Note: the PDK is modified. The flow below ran on IHP SG13G2 with a modified .lib file, in which the cells' delays, pin capacitances and power were randomly rescaled. The results are therefore not those of the original IHP SG13G2. The other PDK files (.lef, .gds, wire RC) are unchanged.

### src/rtl/mixer_sequencer_pkg.sv
// Shared definitions for the mixer sequencer: default widths, FSM state codes
// and the level code that means "mute".
package mixer_sequencer_pkg;

    localparam int DEFAULT_SAMPLE_WIDTH = 8;
    localparam int DEFAULT_LEVEL_WIDTH  = 3;
    localparam int DEFAULT_COUNT_WIDTH  = 16;

    localparam int STATE_WIDTH = 3;
    typedef logic [STATE_WIDTH-1:0] state_t;

    localparam state_t ST_IDLE   = 3'd0;
    localparam state_t ST_SETUP1 = 3'd1;
    localparam state_t ST_LOAD1  = 3'd2;
    localparam state_t ST_SETUP2 = 3'd3;
    localparam state_t ST_LOAD2  = 3'd4;
    localparam state_t ST_EXEC   = 3'd5;

    // All-ones level code silences a channel; any other value is a right-shift amount.
    localparam logic [DEFAULT_LEVEL_WIDTH-1:0] LEVEL_MUTE = '1;

endpackage

### src/rtl/mixer_sequencer.sv
// Per-voice initiator for the mixer: on an accepted sample tick it snapshots both
// oscillators and plays them onto the shared bus as load1, load2, then execute.
module mixer_sequencer
    import mixer_sequencer_pkg::*;
#(
    parameter int SAMPLE_WIDTH = DEFAULT_SAMPLE_WIDTH,
    parameter int LEVEL_WIDTH  = DEFAULT_LEVEL_WIDTH,
    parameter int COUNT_WIDTH  = DEFAULT_COUNT_WIDTH
) (
    input  logic                    i_clock,
    input  logic                    i_reset,
    input  logic                    i_enable,
    input  logic                    i_sample_tick,
    input  logic [SAMPLE_WIDTH-1:0] i_osc_1_sample,
    input  logic [SAMPLE_WIDTH-1:0] i_osc_2_sample,
    input  logic [LEVEL_WIDTH-1:0]  i_osc_1_level,
    input  logic [LEVEL_WIDTH-1:0]  i_osc_2_level,
    output logic [SAMPLE_WIDTH-1:0] o_sample,
    output logic                    o_sample_1_load,
    output logic                    o_sample_2_load,
    output logic [LEVEL_WIDTH-1:0]  o_sample_1_level,
    output logic [LEVEL_WIDTH-1:0]  o_sample_2_level,
    output logic                    o_execute,
    output logic                    o_busy,
    output logic                    o_overrun,
    output logic [COUNT_WIDTH-1:0]  o_frame_count,
    output state_t                  o_debug_state
);

    // Mixer handshake: the mixer captures o_sample on any cycle its load strobe is
    // high and mixes on o_execute; it never stalls, so there is no ready signal.

    state_t state_q;
    state_t state_d;

    logic                    tick_live;
    logic                    accept;
    logic [SAMPLE_WIDTH-1:0] snap_2_q;

    logic [SAMPLE_WIDTH-1:0] sample_d;
    logic [SAMPLE_WIDTH-1:0] snap_2_d;
    logic [LEVEL_WIDTH-1:0]  level_1_d;
    logic [LEVEL_WIDTH-1:0]  level_2_d;
    logic                    load_1_d;
    logic                    load_2_d;
    logic                    execute_d;
    logic                    busy_d;
    logic                    overrun_d;
    logic [COUNT_WIDTH-1:0]  count_d;

    assign tick_live     = i_sample_tick & i_enable;
    assign accept        = tick_live && (state_q == ST_IDLE);
    assign o_debug_state = state_q;

    always_ff @(posedge i_clock or posedge i_reset) begin
        if (i_reset) begin
            state_q <= ST_IDLE;
        end else begin
            state_q <= state_d;
        end
    end

    always_comb begin
        state_d = state_q;
        unique case (state_q)
            ST_IDLE:   if (accept) state_d = ST_SETUP1;
            ST_SETUP1: state_d = ST_LOAD1;
            ST_LOAD1:  state_d = ST_SETUP2;
            ST_SETUP2: state_d = ST_LOAD2;
            ST_LOAD2:  state_d = ST_EXEC;
            ST_EXEC:   state_d = ST_IDLE;
            default:   state_d = ST_IDLE;
        endcase
    end

    // Next values for the registered outputs; the bus and levels hold unless updated.
    always_comb begin
        sample_d  = o_sample;
        snap_2_d  = snap_2_q;
        level_1_d = o_sample_1_level;
        level_2_d = o_sample_2_level;
        load_1_d  = 1'b0;
        load_2_d  = 1'b0;
        execute_d = 1'b0;
        busy_d    = o_busy;
        overrun_d = o_overrun | (tick_live && (state_q != ST_IDLE));
        count_d   = o_frame_count;
        unique case (state_q)
            ST_IDLE: begin
                if (accept) begin
                    sample_d  = i_osc_1_sample;
                    snap_2_d  = i_osc_2_sample;
                    level_1_d = i_osc_1_level;
                    level_2_d = i_osc_2_level;
                    busy_d    = 1'b1;
                end
            end
            ST_SETUP1: load_1_d = 1'b1;
            ST_LOAD1:  sample_d = snap_2_q;
            ST_SETUP2: load_2_d = 1'b1;
            ST_LOAD2: begin
                execute_d = 1'b1;
                count_d   = o_frame_count + 1'b1;
            end
            ST_EXEC:   busy_d = 1'b0;
            default:   busy_d = 1'b0;
        endcase
    end

    always_ff @(posedge i_clock or posedge i_reset) begin
        if (i_reset) begin
            o_sample         <= '0;
            snap_2_q         <= '0;
            o_sample_1_level <= {LEVEL_WIDTH{1'b1}};
            o_sample_2_level <= {LEVEL_WIDTH{1'b1}};
            o_sample_1_load  <= 1'b0;
            o_sample_2_load  <= 1'b0;
            o_execute        <= 1'b0;
            o_busy           <= 1'b0;
            o_overrun        <= 1'b0;
            o_frame_count    <= '0;
        end else begin
            o_sample         <= sample_d;
            snap_2_q         <= snap_2_d;
            o_sample_1_level <= level_1_d;
            o_sample_2_level <= level_2_d;
            o_sample_1_load  <= load_1_d;
            o_sample_2_load  <= load_2_d;
            o_execute        <= execute_d;
            o_busy           <= busy_d;
            o_overrun        <= overrun_d;
            o_frame_count    <= count_d;
        end
    end

endmodule

### config.mk
export PLATFORM = ihp-sg13g2
export DESIGN_NAME = mixer_sequencer
export DESIGN_NICKNAME = d
export VERILOG_FILES = /design/src/rtl/mixer_sequencer_pkg.sv /design/src/rtl/mixer_sequencer.sv
export SDC_FILE = /design/constraint.sdc
export NUM_CORES = 1
export LEC_CHECK = 0
export BUFFER_PORTS_ARGS = -buffer_cell sg13g2_buf_1
export CORE_UTILIZATION = 46
export DETAILED_ROUTE_END_ITERATION = 16
export LIB_FILES = /design/modified/sg13g2_stdcell_typ_1p20V_25C.lib
export PLACE_DENSITY = 0.77
export SLEW_MARGIN = 20
export SYNTH_ARGS = -nofsm -noshare
export SYNTH_HDL_FRONTEND = slang
export SYNTH_SLANG_ARGS = --single-unit
### constraint.sdc
create_clock -name i_clock -period 1.3 [get_ports i_clock]
set_input_delay 0.065 -clock i_clock [delete_from_list [all_inputs] [get_ports i_clock]]
set_output_delay 0.065 -clock i_clock [all_outputs]
set_load 0.01 [all_outputs]
### ihp-sg13g2_excerpts/config.mk
# From ihp-sg13g2/config.mk (excerpt)
# The design's config.mk overrides what is set with ?=.
export DONT_USE_CELLS += \
sg13g2_lgcp_1 \
sg13g2_sighold \
sg13g2_slgcp_1 \
sg13g2_dfrbp_2
export IO_PLACER_V ?= Metal2
export IO_PLACER_H ?= Metal3
export CORE_MARGIN ?= 17.5
export PLACE_DENSITY ?= 0.65
export MIN_ROUTING_LAYER    ?= Metal2
export MAX_ROUTING_LAYER    ?= Metal5
### ihp-sg13g2_excerpts/tech.lef
# From ihp-sg13g2/lef/sg13g2_tech.lef (excerpt)
LAYER Metal1
  TYPE ROUTING ;
  DIRECTION HORIZONTAL ;
  PITCH 0.42 ;
  WIDTH 0.16 ;
END Metal1
LAYER Metal2
  TYPE ROUTING ;
  DIRECTION VERTICAL ;
  PITCH 0.48 ;
  WIDTH 0.20 ;
END Metal2
LAYER Metal3
  TYPE ROUTING ;
  DIRECTION HORIZONTAL ;
  PITCH 0.42 ;
  WIDTH 0.20 ;
END Metal3
LAYER Metal4
  TYPE ROUTING ;
  DIRECTION VERTICAL ;
  PITCH 0.48 ;
  WIDTH 0.20 ;
END Metal4
LAYER Metal5
  TYPE ROUTING ;
  DIRECTION HORIZONTAL ;
  PITCH 0.42 ;
  WIDTH 0.20 ;
END Metal5
# From ihp-sg13g2/lef/sg13g2_stdcell.lef (excerpt)
SITE CoreSite
  CLASS CORE ;
  SIZE 0.48 BY 3.78 ;
END CoreSite
### ihp-sg13g2_excerpts/setRC.tcl
# From ihp-sg13g2/setRC.tcl (excerpt)
# kohm/um and pF/um, for estimates until the routed wires are extracted.
set_layer_rc -layer Metal2 -resistance 2.53519E-03 -capacitance 1.69121E-04
set_layer_rc -layer Metal3 -resistance 1.54329E-03 -capacitance 1.82832E-04
set_layer_rc -layer Metal4 -resistance 6.31424E-04 -capacitance 1.66454E-04
set_layer_rc -layer Metal5 -resistance 6.84051E-04 -capacitance 8.57431E-05
set_wire_rc -signal -resistance 2.07259E-03 -capacitance 1.73072E-04
set_wire_rc -clock -resistance 2.48603E-03 -capacitance 1.44812E-04
### ihp-sg13g2_excerpts/modified/cells.lib
/* modified .lib: these are not the original PDK's values */
/* An excerpt, not the whole library; the values are the modified ones that the flow read. Cells:
   for some kinds of gate, the type with the most total area after synthesis. Some cells of the
   worst setup path after layout are included. Some of that path's arcs have their delay table, with
   only the index points near the path's slews and loads. Where several tables fit an arc's edges,
   the slowest sets its delay; tables that set no delay on this path are left out. The other tables
   are samples, cut to their first index points. Other cells, attributes and tables are omitted. */
/* /design/modified/sg13g2_stdcell_typ_1p20V_25C.lib (modified) */
library (sg13g2_stdcell_typ_1p20V_25C) {
  delay_model : table_lookup;
  capacitive_load_unit (1,pf);
  leakage_power_unit : "1pW";
  time_unit : "1ns";
  voltage_unit : "1V";
  input_threshold_pct_fall : 50;
  input_threshold_pct_rise : 50;
  nom_voltage : 1.2;
  output_threshold_pct_fall : 50;
  output_threshold_pct_rise : 50;
  slew_lower_threshold_pct_fall : 20;
  slew_lower_threshold_pct_rise : 20;
  slew_upper_threshold_pct_fall : 80;
  slew_upper_threshold_pct_rise : 80;
  power_lut_template (POWER_7x7ds1) {
    variable_1 : input_transition_time;
    variable_2 : total_output_net_capacitance;
  }
  lu_table_template (TIMING_DELAY_7x7ds1) {
    variable_1 : input_net_transition;
    variable_2 : total_output_net_capacitance;
  }
  power_lut_template (passive_POWER_7x1ds1) {
    variable_1 : input_transition_time;
  }
  cell (sg13g2_a21oi_1) {
    area : 9.072;
    cell_leakage_power : 151.11;
    pin (Y) {
      direction : "output";
      function : "!((A1*A2)+B1)";
      timing () {
        related_pin : "A1";
        timing_sense : negative_unate;
        timing_type : combinational;
        cell_rise (TIMING_DELAY_7x7ds1) {
          index_1 ("0.0186, 0.0966");
          index_2 ("0.001, 0.0234");
          values ( \
            "0.0497248, 0.189425", \
            "0.0770067, 0.223832" \
          );
        }
      }
    }
    pin (A1) {
      direction : "input";
      capacitance : 0.002381;
    }
    pin (A2) {
      direction : "input";
      capacitance : 0.0024091;
    }
    pin (B1) {
      direction : "input";
      capacitance : 0.00227385;
    }
  }
  cell (sg13g2_and3_1) {
    area : 12.7008;
    cell_leakage_power : 211.193;
    pin (X) {
      direction : "output";
      function : "(A*B*C)";
      timing () {
        related_pin : "B";
        timing_sense : positive_unate;
        timing_type : combinational;
        cell_rise (TIMING_DELAY_7x7ds1) {
          index_1 ("0.0966, 0.174");
          index_2 ("0.001, 0.0234, 0.039");
          values ( \
            "0.162226, 0.257461, 0.312639", \
            "0.190695, 0.288011, 0.343313" \
          );
        }
      }
    }
    pin (A) {
      direction : "input";
      capacitance : 0.00271322;
    }
    pin (B) {
      direction : "input";
      capacitance : 0.00269042;
    }
    pin (C) {
      direction : "input";
      capacitance : 0.00269905;
    }
  }
  cell (sg13g2_and4_1) {
    area : 14.5152;
    pin (X) {
      direction : "output";
      function : "(A*B*C*D)";
      timing () {
        related_pin : "C";
        timing_sense : positive_unate;
        timing_type : combinational;
        cell_rise (TIMING_DELAY_7x7ds1) {
          index_1 ("0.0186, 0.0966");
          index_2 ("0.001, 0.0234");
          values ( \
            "0.169596, 0.273615", \
            "0.204981, 0.309361" \
          );
        }
      }
    }
    pin (A) {
      direction : "input";
      capacitance : 0.00253565;
    }
    pin (B) {
      direction : "input";
      capacitance : 0.0026705;
    }
    pin (C) {
      direction : "input";
      capacitance : 0.00266557;
    }
    pin (D) {
      direction : "input";
      capacitance : 0.00267409;
    }
  }
  cell (sg13g2_buf_2) {
    area : 9.072;
    cell_leakage_power : 183.36;
    pin (X) {
      direction : "output";
      function : "A";
      timing () {
        related_pin : "A";
        timing_sense : positive_unate;
        timing_type : combinational;
        cell_rise (TIMING_DELAY_7x7ds1) {
          index_1 ("0.0186, 0.0966");
          index_2 ("0.001, 0.0468, 0.078");
          values ( \
            "0.0594324, 0.133774, 0.180165", \
            "0.0991189, 0.174606, 0.220946" \
          );
        }
      }
    }
    pin (A) {
      direction : "input";
      capacitance : 0.00272403;
    }
  }
  cell (sg13g2_dfrbpq_1) {
    area : 48.9888;
    cell_leakage_power : 770.879;
    pin (Q) {
      direction : "output";
      function : "IQ";
      timing () {
        related_pin : "CLK";
        timing_sense : non_unate;
        timing_type : rising_edge;
        cell_rise (TIMING_DELAY_7x7ds1) {
          index_1 ("0.0186, 0.0966");
          index_2 ("0.001, 0.0234");
          values ( \
            "0.206332, 0.292454", \
            "0.255926, 0.342807" \
          );
        }
      }
    }
    pin (CLK) {
      direction : "input";
      capacitance : 0.00299125;
      internal_power () {
        rise_power (passive_POWER_7x1ds1) {
          index_1 ("0.0186, 0.0966");
          values ( \
            "0.0079537, 0.00767556" \
          );
        }
      }
    }
    pin (D) {
      direction : "input";
      capacitance : 0.00153319;
    }
    pin (RESET_B) {
      direction : "input";
      capacitance : 0.00549359;
    }
    ff (IQ,IQN) {
      clear : "RESET_B'";
      clocked_on : "CLK";
      next_state : "D";
    }
  }
  cell (sg13g2_inv_1) {
    area : 5.4432;
    cell_leakage_power : 66.7834;
    pin (Y) {
      direction : "output";
      function : "!(A)";
      timing () {
        related_pin : "A";
        timing_sense : negative_unate;
        timing_type : combinational;
        cell_rise (TIMING_DELAY_7x7ds1) {
          index_1 ("0.0186, 0.0966, 0.174");
          index_2 ("0.001, 0.0234");
          values ( \
            "0.0222099, 0.0916887", \
            "0.0430201, 0.137569", \
            "0.053416, 0.173912" \
          );
        }
      }
    }
    pin (A) {
      direction : "input";
      capacitance : 0.00252336;
    }
  }
  cell (sg13g2_mux2_1) {
    area : 18.144;
    cell_leakage_power : 253.729;
    pin (X) {
      direction : "output";
      function : "(!S*A0)+(S*A1)";
      timing () {
        related_pin : "A0";
        timing_sense : positive_unate;
        timing_type : combinational;
        cell_rise (TIMING_DELAY_7x7ds1) {
          index_1 ("0.0186, 0.0966, 0.174");
          index_2 ("0.001, 0.0234");
          values ( \
            "0.074652, 0.141382", \
            "0.108209, 0.175254", \
            "0.131045, 0.198933" \
          );
        }
      }
      internal_power () {
        related_pin : "S";
        rise_power (POWER_7x7ds1) {
          index_1 ("0.0186, 0.0966, 0.174");
          index_2 ("0.001, 0.0234, 0.039");
          values ( \
            "0.0112552, 0.0117271, 0.0117612", \
            "0.0111419, 0.0115899, 0.0116624", \
            "0.0111032, 0.0114635, 0.0115398" \
          );
        }
      }
    }
    pin (A0) {
      direction : "input";
      capacitance : 0.00289177;
    }
    pin (A1) {
      direction : "input";
      capacitance : 0.00299999;
    }
    pin (S) {
      direction : "input";
      capacitance : 0.00525232;
    }
  }
  cell (sg13g2_nand2_1) {
    area : 7.2576;
    cell_leakage_power : 70.6837;
    pin (Y) {
      direction : "output";
      function : "!(A*B)";
    }
    pin (A) {
      direction : "input";
      capacitance : 0.0023376;
    }
    pin (B) {
      direction : "input";
      capacitance : 0.00241228;
    }
  }
  cell (sg13g2_nand4_1) {
    area : 10.8864;
    pin (Y) {
      direction : "output";
      function : "!(A*B*C*D)";
      timing () {
        related_pin : "D";
        timing_sense : negative_unate;
        timing_type : combinational;
        cell_fall (TIMING_DELAY_7x7ds1) {
          index_1 ("0.0966, 0.174, 0.3294");
          index_2 ("0.001, 0.0234, 0.039");
          values ( \
            "0.125113, 0.333483, 0.474829", \
            "0.145475, 0.360451, 0.502417", \
            "0.175363, 0.407117, 0.552652" \
          );
        }
      }
    }
    pin (A) {
      direction : "input";
      capacitance : 0.00232553;
    }
    pin (B) {
      direction : "input";
      capacitance : 0.00243838;
    }
    pin (C) {
      direction : "input";
      capacitance : 0.00245355;
    }
    pin (D) {
      direction : "input";
      capacitance : 0.00242947;
    }
  }
  cell (sg13g2_nor3_1) {
    area : 9.072;
    cell_leakage_power : 118.855;
    pin (Y) {
      direction : "output";
      function : "!(A+B+C)";
      timing () {
        related_pin : "A";
        timing_sense : negative_unate;
        timing_type : combinational;
        cell_rise (TIMING_DELAY_7x7ds1) {
          index_1 ("0.0186, 0.0966, 0.174");
          index_2 ("0.001, 0.0234, 0.039");
          values ( \
            "0.0744636, 0.267334, 0.399778", \
            "0.0992698, 0.293894, 0.426753", \
            "0.114335, 0.314943, 0.448009" \
          );
        }
      }
    }
    pin (A) {
      direction : "input";
      capacitance : 0.00258944;
    }
    pin (B) {
      direction : "input";
      capacitance : 0.00259914;
    }
    pin (C) {
      direction : "input";
      capacitance : 0.00249293;
    }
  }
  cell (sg13g2_o21ai_1) {
    area : 9.072;
    cell_leakage_power : 113.976;
    pin (Y) {
      direction : "output";
      function : "!((A1+A2)*B1)";
      timing () {
        related_pin : "A1";
        timing_sense : negative_unate;
        timing_type : combinational;
        cell_rise (TIMING_DELAY_7x7ds1) {
          index_1 ("0.0186, 0.0966");
          index_2 ("0.001, 0.0234, 0.039");
          values ( \
            "0.0828835, 0.277297, 0.41042", \
            "0.118232, 0.31748, 0.450953" \
          );
        }
      }
    }
    pin (A1) {
      direction : "input";
      capacitance : 0.00310183;
    }
    pin (A2) {
      direction : "input";
      capacitance : 0.00307335;
    }
    pin (B1) {
      direction : "input";
      capacitance : 0.00295286;
    }
  }
  cell (sg13g2_or2_1) {
    area : 9.072;
    cell_leakage_power : 104.554;
    pin (X) {
      direction : "output";
      function : "(A+B)";
      timing () {
        related_pin : "A";
        timing_sense : positive_unate;
        timing_type : combinational;
        cell_rise (TIMING_DELAY_7x7ds1) {
          index_1 ("0.0186, 0.0966");
          index_2 ("0.001, 0.0234");
          values ( \
            "0.0434024, 0.0942026", \
            "0.0720184, 0.123222" \
          );
        }
      }
    }
    pin (A) {
      direction : "input";
      capacitance : 0.00182687;
    }
    pin (B) {
      direction : "input";
      capacitance : 0.00169987;
    }
  }
  cell (sg13g2_xnor2_1) {
    area : 14.5152;
    cell_leakage_power : 206.453;
    pin (Y) {
      direction : "output";
      function : "!(A^B)";
      timing () {
        related_pin : "B";
        timing_sense : positive_unate;
        timing_type : combinational;
        when : "A";
        cell_fall (TIMING_DELAY_7x7ds1) {
          index_1 ("0.0966, 0.174");
          index_2 ("0.001, 0.0234");
          values ( \
            "0.0904435, 0.17193", \
            "0.108531, 0.191024" \
          );
        }
      }
      internal_power () {
        related_pin : "B";
        rise_power (POWER_7x7ds1) {
          index_1 ("0.0186, 0.0966");
          index_2 ("0.001, 0.0234, 0.039");
          values ( \
            "0.00954559, 0.00950592, 0.00928936", \
            "0.00914096, 0.00933014, 0.00928417" \
          );
        }
      }
    }
    pin (A) {
      direction : "input";
      capacitance : 0.0053407;
    }
    pin (B) {
      direction : "input";
      capacitance : 0.00483389;
    }
  }
}
Results with the modified .lib:
## The excerpt's cells in the synthesized netlist

Instances and area:

| library cell | count | area of all instances (um^2) |
|---|---|---|
| dfrbpq_1 | 46 | 2253.5 |
| mux2_1 | 24 | 435.5 |
| xnor2_1 | 12 | 174.2 |
| nand2_1 | 14 | 101.6 |
| o21ai_1 | 9 | 81.6 |
| inv_1 | 12 | 65.3 |
| nand4_1 | 5 | 54.4 |
| and3_1 | 3 | 38.1 |
| buf_2 | 4 | 36.3 |
| nor3_1 | 4 | 36.3 |
| and4_1 | 2 | 29.0 |
| or2_1 | 3 | 27.2 |
| a21oi_1 | 1 | 9.1 |
| other types (7) | 18 | 177.8 |
| total | 157 | 3519.9 |

## Cell delays on the worst setup path of the routed design

With extracted wires. A load is pins plus wire; the timer also models wire resistance, so a delay can differ from the table's value at that load.

- Path type: reg-to-reg
- Launch clock arrival: 0.2464 ns

Arcs:

| library cell | timing arc | edge in and out | wire delay to the input (ns) | input transition (ns) | fanout | load capacitance (pF) | arc delay (ns) |
|---|---|---|---|---|---|---|---|
| dfrbpq_1 | CLK->Q | rise->rise | 0.0000 | 0.0459 | 4 | 0.0180 | 0.2892 |
| and3_1 | B->X | rise->rise | 0.0002 | 0.1068 | 3 | 0.0127 | 0.2159 |
| and4_1 | C->X | rise->rise | 0.0002 | 0.0853 | 3 | 0.0141 | 0.2607 |
| nand4_1 | D->Y | rise->fall | 0.0002 | 0.1002 | 1 | 0.0074 | 0.1854 |
| xnor2_1 | B->Y | fall->fall | 0.0001 | 0.1438 | 1 | 0.0020 | 0.1050 |

- Arrival: 1.3032 ns
- Required time: 1.4001 ns
- Path slack: 0.0969 ns

Results with the modified .lib:
==> metrics.csv <==
metric;value;unit
outcome;finished, final reports clean;
ys.flop_type;dfrbpq_1;
cts_root_buffer;buf_4;
wl_metal2;3.25;mm
slowest_stage;dfrbpq_1;
die_h;122;um
routed-wl-metal3;3.03;mm
period_needed;1.20;ns
synth_cell_types;20;
die_width;122;um
overflow;0;
clkTransAtPathRegs;0.05;ns
setup_tns;0;ns
cp_slowest_stage_delay;0.29;ns
drive_gt1_share;7.03;%
critPathLaunchType;flop;
hpwlAfterDp;4.81;mm
synth_cells;157;
coreArea;0.00722;mm2
rrSetupSlack;0.1;ns
dr_wl_metal4;128;um
drt.antenna.violating_nets;0;
dr_total_vias;1356;
pwr_density_cell;857;mW/mm2
grt_use_total;6.14;%
layout.nets;282;
yosys-top-cells-area;dfrbpq_1 64%, mux2_1 12%, xnor2_1 4.9%;
crit_type;flop to flop;
drt_iter0_markers;62;
via_per_inst;5.30;
grt_max_degree;9;
fin_crit_sh;92.5;%
cts_tree;done;
area_growth;26.0;%
yosysWarnings;1;
whs;0.0168;ns
first_pass_iters;4;
p_leak;299;nW
rows;22;
worst_slew_margin_rel;89.6;%
setup-violations-final;0;
synth_top_area_cell;dfrbpq_1;
peakVddDrop;8.03;mV
drc;0;
synth.net_count;183;
arrival;1.30;ns
drv_fanout;0;
worstPathRequired;1.40;ns
clk_latency;0.25;ns
end_kind;flop;
finClkSkew;0.00452;ns
htreeDepth;3;
grt_first_pass_wirelength;10.0;mm
routedWlPerCell;25.0;um
clock.fmax;831;MHz
num_io_pins;64;
yosysSeqAreaShare;64.0;%
worst_pin_slew;0.260;ns
pre_cts_ws;0.0769;ns
critPathMaxFanout;4;
portBuffers;63;
final_cell_mix;78 x buf_1, 45 x dfrbpq_1, 24 x mux2_1, 14 x nand2_1, 13 x dlygate4sd3_1;
numCtsBuffers;9;
finalMaxSlewViolations;0;
synth.top_cell.area_share;64.0;%
die-area;0.0150;mm2
clock-sinks;46;
rsz0062_at_grt;no;
post-route-util;61.4;%
final_common_cell;buf_1;
worstHoldPathType;input pin to flop;
first_global_vias;1479;
wirelength;6.41;mm
maxCapViolations;0;
fin_ws;0.0969;ns
p_total;0.00380;W
nWellTaps;0;
worstPathCellList;and3_1 -> and4_1 -> nand4_1 -> xnor2_1;
syn-cell-area;0.00352;mm2
ys_ff_latch;46;
avgSynthCellArea;22.4;um2
antenna_found_initial;0;
hold_viol;0;
place.gp.congestion;0.539;
clockBufferDepth;2;
antenna_cells;0;
start_util;48.7;%
## layout make-up
type	instances	area [um2]
Timing Repair Buffer	93	797
Sequential cell	46	2260
Clock buffer	11	149
Multi-Input combinational cell	94	1170
Fill cell	366	2790
Inverter	12	67.1
## cells by family (layout without fill, tap and decap cells)
| logic type | Yosys count | in the layout | share of synthesized area [%] |
|---|---|---|---|
| compound gates | 10 | 10 | 2.58 |
| xor+xnor | 16 | 16 | 6.60 |
| buf+inv | 17 | 116 | 3.09 |
| flops | 46 | 46 | 64.0 |
| mux | 24 | 24 | 12.4 |
| simple gates | 44 | 44 | 11.3 |
## sequential cells by signal, summed over array words and instances, names as in the netlist
signal	cells
o_overrun	1
o_debug_state	3
o_sample	8
o_sample_2_level	3
o_execute	1
o_sample_2_load	1
o_busy	1
o_sample_1_load	1
snap_2_q	8
o_frame_count	16
o_sample_1_level	3
## critical path, delay by kind of cell (launching register included)
| family | cells | cell delay, ns |
|---|---|---|
| AND/OR/NAND/NOR | 3 | 0.67 |
| flip-flops | 1 | 0.29 |
| XOR/XNOR | 1 | 0.11 |
## cells in the mapped netlist (2+ instances only)
master    count
dfrbpq_1     46
mux2_1       24
nand2_1      14
inv_1        12
xnor2_1      12
o21ai_1       9
nand4_1       5
buf_2         4
nand3_1       4
nor2_1        4
nor3_1        4
xor2_1        4
and3_1        3
or2_1         3
and2_1        2
and4_1        2
nand2b_1      2
## stage by stage
| stage | cells | area (um2) |
|---|---|---|
| 2_1_floorplan | 157 | 3520 |
| 3_3_place_gp | 231 | 4050 |
| 3_5_place_dp | 231 | 4050 |
| 4_1_cts | 252 | 4370 |
| 5_1_grt | 256 | 4430 |
| 6_report | 256 | 4430 |
## layer usage
metal	global-route usage [%]	vias to the layer above	share of wire [%]
Metal1	-	765	-
Metal4	0	0	2.0
Metal2	14.9	569	51
Metal5	0	-	0
Metal3	10.2	22	47
## worst paths after layout
kind,endpoint,from,cells after the start
setup / recovery,o_frame_count[9]$_DFFE_PP0P_,o_frame_count[4]$_DFFE_PP0P_,4
hold / removal,snap_2_q[4]$_DFFE_PP0P_,i_osc_2_sample[4],2
setup reg to reg,o_frame_count[9]$_DFFE_PP0P_,o_frame_count[4]$_DFFE_PP0P_,4
hold reg to reg,o_frame_count[15]$_DFFE_PP0P_,o_frame_count[15]$_DFFE_PP0P_,1
max in group asynchronous,o_sample_2_load$_DFF_PP0_,i_reset,4
min in group asynchronous,o_sample[6]$_DFFE_PP0P_,i_reset,2
## where the power goes
part,internal (W),total (W),switching (W)
clock network,0.000317,0.000625,0.000308
registers,0.00186,0.00204,0.000187
logic,0.000650,0.00113,0.000482
total,0.00282,0.00380,0.000976
## repair_timing
action | in CTS | in global routing
hold buffers | 10 | 3
setup endpoints to repair | 0 | 7
resized for setup | 0 | 3
endpoints found under the hold margin | 10 | 3
setup buffers | 0 | 1
No activity file was read; power rests on OpenSTA's default activity.
